**src/rtl/rca_16_bit.sv**
```systemverilog
// 16-bit unsigned ripple-carry adder built from a chain of full-adder cells,
// with the sum and carry-out registered once on the output.
module rca_16_bit #(
  parameter int unsigned WIDTH = 16
) (
  input  logic             clk_i,
  input  logic             rst_i,
  input  logic [WIDTH-1:0] a_i,
  input  logic [WIDTH-1:0] b_i,
  input  logic             c_in_i,
  output logic [WIDTH-1:0] s_o,
  output logic             c_out_o
);

  logic [WIDTH:0]   carry;
  logic [WIDTH-1:0] sum;

  logic [WIDTH-1:0] s_q, s_d;
  logic             c_out_q, c_out_d;

  assign carry[0] = c_in_i;

  // One full-adder cell per bit; carry[i+1] feeds cell i+1.
  for (genvar i = 0; i < WIDTH; i++) begin : g_fa_cell
    logic prop;
    assign prop       = a_i[i] ^ b_i[i];
    assign sum[i]     = prop ^ carry[i];
    assign carry[i+1] = (a_i[i] & b_i[i]) | (carry[i] & prop);
  end

  always_comb begin
    s_d     = sum;
    c_out_d = carry[WIDTH];
  end

  always_ff @(posedge clk_i) begin
    if (rst_i) begin
      s_q     <= '0;
      c_out_q <= 1'b0;
    end else begin
      s_q     <= s_d;
      c_out_q <= c_out_d;
    end
  end

  assign s_o     = s_q;
  assign c_out_o = c_out_q;

endmodule

```
**config.mk**
```make
export PLATFORM = asap7
export DESIGN_NAME = rca_16_bit
export DESIGN_NICKNAME = d
export VERILOG_FILES = /design/src/rtl/rca_16_bit.sv
export SDC_FILE = /design/constraint.sdc
export NUM_CORES = 1
export LEC_CHECK = 0
export ABC_AREA = 1
export ABC_CLOCK_PERIOD_IN_PS = 1584
export BUFFER_PORTS_ARGS = -buffer_cell BUFx2_ASAP7_75t_R
export CORE_MARGIN = 1
export CORE_UTILIZATION = 45
export CORNER = WC
export DETAILED_ROUTE_END_ITERATION = 10
export PLACE_DENSITY = 0.8
export SLEW_MARGIN = 10
export SYNTH_ARGS = -nofsm -noshare
export SYNTH_HDL_FRONTEND = slang
export SYNTH_SLANG_ARGS = --single-unit
```
**constraint.sdc**
```tcl
# times in ps, capacitances in fF
create_clock -name clk_i -period 1584 [get_ports clk_i]
set_input_delay 237.6 -clock clk_i [delete_from_list [all_inputs] [get_ports clk_i]]
set_output_delay 237.6 -clock clk_i [all_outputs]
set_load 10 [all_outputs]
```
==> impl_metrics.env, run 1 <==
export IMPL_hold_path_class="in -> reg"
export IMPL_use_m2_pct=8.11
export IMPL_viasPerCell=4.32
export IMPL_wl_m4_um=35
export IMPL_clock_root_buffer="BUFx2"
export IMPL_synth_xor_area_share_pct=0
export IMPL_synthTopCellsByArea="DFFHQNx1 (41%), FAx1 (27%), NOR2x2 (12%)"
export IMPL_m3_usage_pct=11.6
export IMPL_grt_pass1_wl_um=354
export IMPL_setup_tns_final_ps=0
export IMPL_die_h_um=7.21
export IMPL_dieArea_um2=52.0
export IMPL_criticalPathCategory="in -> reg"
export IMPL_slew_violations=0
export IMPL_hold_viol=0
export IMPL_synthSimpleGateAreaFrac_pct=16.9
export IMPL_final_cells=175
export IMPL_yosysTopAreaCell="DFFHQNx1"
export IMPL_cp_data_required_time_ps=1623
export IMPL_clkTransAtPathRegs_ps=45
export IMPL_fill_cells=176
export IMPL_cts_sinks=17
export IMPL_tightestPinTransition_ps=220
export IMPL_p_leak_nw=159
export IMPL_final_cell_mix="BUFx2 (55), INVx1 (32), DFFHQNx1 (17), FAx1 (16), NOR2x2 (10)"
export IMPL_drt_total_wl_um=210
export IMPL_min_period_ps=1250
export IMPL_final_setup_viol_count=0
export IMPL_cts_tree="built"
export IMPL_drtIter0Drc=12
export IMPL_vias=756
export IMPL_slowest_stage="FAx1"
export IMPL_wl_m2_um=53
export IMPL_area_growth_pct=37.6
export IMPL_layout_commonest_cell="BUFx2"
export IMPL_worstHoldStart="a_i[9]"
export IMPL_core_um2=26.6
export IMPL_hpwl_um=202
export IMPL_synth_comb_area_leader="adder cells"
export IMPL_grt_busiest_layer="M3"
export IMPL_place_detailed_instances=171
export IMPL_grt_overflow_total=0
export IMPL_worstSetupEndpointType="flop"
export IMPL_antenna_cells=0
export IMPL_drtPass1Iterations=2
export IMPL_gr_usage_all_layers_pct=5.52
export IMPL_numCtsBuffers=3
export IMPL_place_congestion=0.539
export IMPL_cts_buffer_depth=2
export IMPL_ys_warn_count=1
export IMPL_worst_path_max_fanout=1
export IMPL_cpMostUsedCell="FAx1"
export IMPL_synth_compound_area_share_pct=0
export IMPL_synth_distinct_cells=6
export IMPL_fp_dieW_um=7.21
export IMPL_synth_seq_cells=17
export IMPL_wl_m3_um=106
export IMPL_timing_fmax_ghz=0.800
export IMPL_start_util_pct=45.9
export IMPL_netlist_instances=84
export IMPL_grt_max_degree=18
export IMPL_rsz0062_at_grt="no"
export IMPL_port_buffers=51
export IMPL_ys_seq_area_share_pct=40.6
export IMPL_post_cts_resized=0
export IMPL_synth_top_cell_area_share_pct=40.6
export IMPL_drc=0
export IMPL_synth_avg_cell_area_um2=0.145
export IMPL_row_count=19
export IMPL_grt_pass1_vias=899
export IMPL_finalCritPeriodShare_pct=78.9
export IMPL_max_slew_margin_pct=31.4
export IMPL_htreeDepth=1
export IMPL_ir_drop_mv=0.866
export IMPL_power_density_nw_per_um2=1820
export IMPL_critPathLaunch="b_i[0]"
export IMPL_syn_area_um2=12.2
export IMPL_fin_nets=189
export IMPL_layout_drive_gt1_share_pct=47.4
export IMPL_hold_buffers=0
export IMPL_maxCapViolations=0
export IMPL_ant_nets=0
export IMPL_synthesis_nets=135
export IMPL_pre_cts_slack_ps=248
export IMPL_m4_usage_pct=4.67
export IMPL_wire_per_inst_um=1.20
export IMPL_cts_setup_buffers=0
export IMPL_worstPathArrival_ps=1289
export IMPL_run_status="complete, no violations"
export IMPL_timing_final_ws_setup_ps=334
export IMPL_cpPeakStageDelay_ps=71
export IMPL_worstSetupStartpointType="primary input"
export IMPL_io_pins=52
export IMPL_synth_adder_area_share_pct=26.7
==> synthesized netlist by cell type <==
cell type	count
FAx1	16
INVx1	32
DFFHQNx1	17
NOR2x1	7
NOR2x2	10
BUFx12f	2
==> cells by family after synthesis <==
kind of cell / after synthesis
adders and majority gates: 16
and+or+nand+nor: 17
buffers and inverters: 34
DFF: 17
==> state kept, by name, indices dropped and copies added, names as in the netlist <==
register  count
s_o          16
c_out_o       1
==> routing by layer <==
layer | vias to the layer above | share of wire [%]
M1 | 291 | -
M2 | 377 | 25
M3 | 64 | 50
M4 | 24 | 17
M5 | 0 | 7.1
M6 | 0 | 0
M7 | - | 0
==> stage by stage <==
| step | hold slack [ps] | total power (W) | utilization [%] | area [µm²] |
|---|---|---|---|---|
| floorplan | 254 | 0.0000229 | - | 12.2 |
| global placement | 291 | 0.0000259 | 62.1 | 16.5 |
| detailed placement | 296 | 0.0000262 | 62.1 | 16.5 |
| CTS | 217 | 0.0000309 | 63.2 | 16.8 |
| global route | 216 | 0.0000316 | 63.2 | 16.8 |
| finish | 217 | 0.0000306 | 63.2 | 16.8 |
==> where the power goes <==
part           switching [W]  internal (W)   total [W]
Clock             0.00000297    0.00000200  0.00000497
Sequential       0.000000320     0.0000118   0.0000121
Combinational     0.00000898    0.00000442   0.0000135
Total              0.0000123     0.0000182   0.0000306
==> cell type report <==
cell class                 count  area [µm²]  area share [%]
tap                           38        1.11            6.59
multi-input combinational     33        5.34            31.7
clock buffer                   4       0.292            1.73
inverter                      32        1.40            8.33
timing repair buffer          51        3.72            22.1
sequential                    17        4.96            29.5
==> path summary, 6_finish.rpt <==
check / to / cells after the start
worst max-delay path: s_o[15] / 33
worst min-delay path: s_o[9] / 3
==> critical path: cells and delay by family <==
kind                       cells  cell delay, ps
and+or+nand+nor                1              23
buffers and inverters         16             436
adders and majority gates     16             590
Note: power is estimated with default switching activity, not from simulation.
==> inputs of run 2 (changes only) <==
ABC_CLOCK_PERIOD_IN_PS = 1280   (was 1584)
clock period = 1280 ps   (was 1584 ps; I/O delays follow)
==> run 2 against run 1 <==
Core utilization unchanged. Combinational power increased by 23%. Sequential share of layout area unchanged. Count of clock-buffer cells in the layout did not move. Global-route usage is 0.060 points higher. Critical endpoint unchanged.
==> impl_metrics.env, run 2 (same netlist as run 1, synthesis figures left out) <==
export IMPL_fp_dieW_um=7.21
export IMPL_layout_commonest_cell="BUFx2"
export IMPL_cts_buffer_depth=2
export IMPL_critPathBufInv=16
export IMPL_dieArea_um2=52.0
export IMPL_tightestPinTransition_ps=218
export IMPL_drtPass1Iterations=2
export IMPL_drc=0
export IMPL_pre_cts_slack_ps=-2.10
export IMPL_p_leak_nw=159
export IMPL_cp_data_required_time_ps=1320
export IMPL_pwr_share_comb_pct=44.0
export IMPL_fin_util_pct=63.2
export IMPL_wire_per_inst_um=1.15
export IMPL_numCtsBuffers=3
export IMPL_layout_drive_gt1_share_pct=47.4
export IMPL_slowest_stage="FAx1"
export IMPL_timing_final_ws_setup_ps=86.7
export IMPL_final_setup_viol_count=0
export IMPL_place_congestion=0.529
export IMPL_core_um2=26.6
export IMPL_timing_fmax_ghz=0.838
export IMPL_start_util_pct=45.9
export IMPL_internal_power_w=0.0000225
export IMPL_min_to="s_o[9]"
export IMPL_viasPerCell=4.30
export IMPL_place_detailed_instances=171
export IMPL_htreeDepth=1
export IMPL_min_period_ps=1193
export IMPL_maxCapViolations=0
export IMPL_worstPathArrival_ps=1233
export IMPL_cts_sinks=17
export IMPL_hpwl_um=192
export IMPL_cts_tree="built"
export IMPL_grt_max_degree=18
export IMPL_vias=753
export IMPL_row_count=19
export IMPL_whs_path_depth=3
export IMPL_worstSetupStartpointType="primary input"
export IMPL_run_status="complete, no violations"
export IMPL_final_cell_mix="BUFx2 (55), INVx1 (32), DFFHQNx1 (17), FAx1 (16), NOR2x2 (10)"
export IMPL_share_clk_of_total_power_pct=16.3
export IMPL_criticalPathCategory="in -> reg"
export IMPL_p_seq_share_pct=39.7
export IMPL_ant_nets=0
export IMPL_grt_pass1_wl_um=359
export IMPL_cpMostUsedCell="FAx1"
export IMPL_max_slew_margin_pct=31.9
export IMPL_grt_pass1_vias=935
export IMPL_sw_frac_of_total_pct=40.1
export IMPL_hold_buffers=0
export IMPL_cts_setup_buffers=0
export IMPL_slew_violations=0
export IMPL_worstSetupEndpointType="flop"
export IMPL_clkTransAtPathRegs_ps=45
export IMPL_drt_total_wl_um=202
export IMPL_rsz0062_at_grt="no"
export IMPL_port_buffers=51
export IMPL_power_density_nw_per_um2=2250
export IMPL_p_total_w=0.0000378
export IMPL_cpPeakStageDelay_ps=78
export IMPL_post_cts_resized=0
export IMPL_io_pins=52
export IMPL_worstHoldStart="a_i[9]"
export IMPL_die_h_um=7.21
export IMPL_switching_power_w=0.0000151
export IMPL_hold_viol=0
export IMPL_worst_path_max_fanout=1
export IMPL_final_cells=175
export IMPL_gr_usage_all_layers_pct=5.58
export IMPL_finalCritPeriodShare_pct=93.2
export IMPL_largest_reg_flops=16
export IMPL_ir_drop_mv=1.05
export IMPL_clock_root_buffer="BUFx2"
export IMPL_crit_family="adder cells"
export IMPL_antenna_cells=0
export IMPL_area_growth_pct=37.6
export IMPL_grt_overflow_total=0
export IMPL_hold_path_class="in -> reg"
export IMPL_fin_nets=189
export IMPL_drtIter0Drc=26
-- run 2: cell counts in the layout (fill, tap and decap cells not counted) --
Identical to the previous run, type by type.
-- run 2: worst max-delay path by stage --
stage	startpoint	end	slack, ps	depth (start not counted)
final	b_i[0]	s_o[15]	87	33
after detailed placement	b_i[0]	s_o[15]	-2	33
after global routing	b_i[0]	s_o[15]	16	33
after floorplan	b_i[0]	s_o[15]	100	32
after global placement	b_i[0]	s_o[15]	32	33
after CTS	b_i[0]	s_o[15]	66	33
-- run 2: routing by layer --
metal	GRT usage (%)	routed length [µm]	vias up
M1	-	-	291
M2	8.96	52	377
M3	11.1	95	61
M4	4.51	37	24
M5	3.19	16	0
M6	0	0	0
M7	0	0	-
-- run 2: through the flow --
stage,setup TNS (ps),instance area [µm²],hold WS (ps)
after floorplan,0,12.2,208
after global placement,0,16.5,246
after detailed placement,-2.10,16.5,249
after CTS,0,16.8,169
after global routing,0,16.8,170
final,0,16.8,169
-- run 2: worst min-delay path: stages --
cell and delay, ps:
BUFx2 26, FAx1 26, NOR2x1 16
-- run 2: layout make-up --
class                   instances  area, µm²
fillers                       147       9.78
multi-input cells              33       5.34
inverters                      32       1.40
well taps                      38       1.11
repair buffers                 51       3.72
clock buffers                   4      0.292
flip-flops and latches         17       4.96
-- run 2: power groups by stage --
stage	clock [W]	combinational [W]	sequential (W)
floorplan	0	0.0000128	0.0000155
detailed placement	0	0.0000168	0.0000155
global placement	0	0.0000166	0.0000155
CTS	0.00000629	0.0000168	0.0000150
finish	0.00000615	0.0000166	0.0000150
global route	0.00000678	0.0000173	0.0000151
==> inputs of run 3 (changes only) <==
--- a/config.mk
+++ b/config.mk
@@ -7,11 +7,11 @@
 export LEC_CHECK = 0
 export ABC_AREA = 1
-export ABC_CLOCK_PERIOD_IN_PS = 1280
+export ABC_CLOCK_PERIOD_IN_PS = 1040
 export BUFFER_PORTS_ARGS = -buffer_cell BUFx2_ASAP7_75t_R
 export CORE_MARGIN = 1
-export CORE_UTILIZATION = 45
+export CORE_UTILIZATION = 41
 export CORNER = WC
 export DETAILED_ROUTE_END_ITERATION = 10
-export PLACE_DENSITY = 0.8
+export PLACE_DENSITY = 0.77
 export SLEW_MARGIN = 10
 export SYNTH_ARGS = -nofsm -noshare
==> constraint.sdc (replaced) <==
# times in ps, capacitances in fF
create_clock -name clk_i -period 1040 [get_ports clk_i]
set_input_delay 104 -clock clk_i [delete_from_list [all_inputs] [get_ports clk_i]]
set_output_delay 104 -clock clk_i [all_outputs]
set_load 10 [all_outputs]
==> run 3 against run 2 <==
The flow now finishes with violations (negative setup slack). Critical path depth unchanged. Via count down 3.2%. Sequential cell count unchanged. Cell count up 0.57%. Non-clock buffer count up 1. Critical path type unchanged. Largest power group unchanged. Routed wire length down 7.9%. Highest routed layer unchanged. Hold slack worse by 86 ps. Sequential share of layout area down 0.67 points. Combinational power up 26%. First-iteration DRC count down 19%.
==> impl_metrics.env, run 3 (same netlist as run 1, synthesis figures left out) <==
export IMPL_run_status="finished, violations left"
export IMPL_violations="negative setup slack"
export IMPL_pre_cts_slack_ps=-135
export IMPL_hold_viol=0
export IMPL_dieArea_um2=55.6
export IMPL_critPathBufInv=16
export IMPL_viasPerCell=4.14
export IMPL_clock_root_buffer="BUFx2"
export IMPL_cts_buffer_depth=2
export IMPL_wl_m2_um=60
export IMPL_row_count=19
export IMPL_wire_per_inst_um=1.06
export IMPL_area_growth_pct=40.8
export IMPL_rsz0062_at_grt="yes"
export IMPL_grt_pass1_vias=847
export IMPL_worstSetupStartpointType="primary input"
export IMPL_cts_tree="built"
export IMPL_grt_pass1_wl_um=332
export IMPL_htreeDepth=1
export IMPL_max_slew_margin_pct=32.2
export IMPL_worstHoldStart="a_i[9]"
export IMPL_fin_util_pct=62.1
export IMPL_cpPeakStageDelay_ps=73
export IMPL_slew_violations=0
export IMPL_cp_data_required_time_ps=1080
export IMPL_criticalPathCategory="in -> reg"
export IMPL_antenna_cells=0
export IMPL_drtPass1Iterations=2
export IMPL_power_density_nw_per_um2=2720
export IMPL_layout_drive_gt1_share_pct=47.8
export IMPL_final_area_um2=17.2
export IMPL_clkTransAtPathRegs_ps=44
export IMPL_final_cell_mix="BUFx2 (52), INVx1 (32), DFFHQNx1 (17), FAx1 (16), NOR2x2 (10)"
export IMPL_grt_overflow_total=0
export IMPL_worst_path_max_fanout=1
export IMPL_whs_path_depth=3
export IMPL_fp_dieW_um=7.46
export IMPL_crit_family="adder cells"
export IMPL_p_leak_nw=167
export IMPL_vias=729
export IMPL_gr_usage_all_layers_pct=4.57
export IMPL_min_to="s_o[9]"
export IMPL_drt_total_wl_um=186
export IMPL_finalCritPeriodShare_pct=104
export IMPL_place_congestion=0.502
export IMPL_numCtsBuffers=3
export IMPL_hold_path_class="in -> reg"
export IMPL_cpMostUsedCell="FAx1"
export IMPL_placed_area_um2=16.6
export IMPL_port_buffers=51
export IMPL_ir_drop_mv=1.54
export IMPL_tightestPinTransition_ps=217
export IMPL_drtIter0Drc=21
export IMPL_critPathLaunch="b_i[0]"
export IMPL_layout_commonest_cell="BUFx2"
export IMPL_ant_nets=0
export IMPL_wl_m4_um=28
export IMPL_timing_fmax_ghz=0.926
export IMPL_start_util_pct=44.1
export IMPL_hold_buffers=0
export IMPL_core_um2=27.7
export IMPL_die_h_um=7.46
export IMPL_timing_final_ws_setup_ps=-39.8
export IMPL_slowest_stage="FAx1"
export IMPL_min_period_ps=1080
export IMPL_io_pins=52
export IMPL_cts_sinks=17
export IMPL_largest_reg_flops=16
export IMPL_final_setup_viol_count=1
export IMPL_wl_m3_um=81
export IMPL_fill_cells=166
export IMPL_worstPathArrival_ps=1120
export IMPL_grt_max_degree=18
export IMPL_worstSetupEndpointType="flop"
export IMPL_whs_ps=83.0
export IMPL_crit_cells=33
export IMPL_maxCapViolations=0
export IMPL_hpwl_um=179
export IMPL_drc=0
export IMPL_fin_nets=190
[run 3: area by class of cell]
cell class / instances / area [µm²] / area share [%]
Timing Repair Buffer: 52 / 4.11 / 23.9
Sequential cell: 17 / 4.96 / 28.8
Inverter: 32 / 1.40 / 8.14
Tap cell: 38 / 1.11 / 6.44
Multi-Input combinational cell: 33 / 5.34 / 31.0
Clock buffer: 4 / 0.292 / 1.69
[run 3: through the flow]
step	total power [W]	TNS (ps)	instances
2_1_floorplan	0.0000348	-75.3	84
3_3_place_gp	0.0000397	-283	172
4_1_cts	0.0000473	-80.3	176
3_5_place_dp	0.0000399	-329	172
6_report	0.0000469	-39.8	176
5_1_grt	0.0000484	-212	176
[run 3: repair_timing]
item | in CTS | in global routing
gates cloned | 0 | 0
gates resized for setup | 9 | 0
setup buffers | 0 | 0
setup endpoints to repair | 3 | 3
[run 3: routing by layer]
layer	share of wire (%)	vias to the layer above	global-route usage, %
M7	0	-	0
M4	15	22	3.41
M3	44	58	8.57
M1	-	293	-
M2	32	356	8.16
M5	8.6	0	2.59
M6	0	0	0
[run 3: report_power, final]
group           total [W]  internal (W)  switching (W)
logic           0.0000209    0.00000719      0.0000136
registers       0.0000185     0.0000179    0.000000497
clock network  0.00000751    0.00000305     0.00000446
total           0.0000469     0.0000282      0.0000185
[run 3: how the worst max path moves through the flow]
stage | to
after floorplan | s_o[15]
after global placement | s_o[15]
after detailed placement | s_o[15]
after CTS | s_o[15]
after global routing | s_o[15]
final | s_o[15]
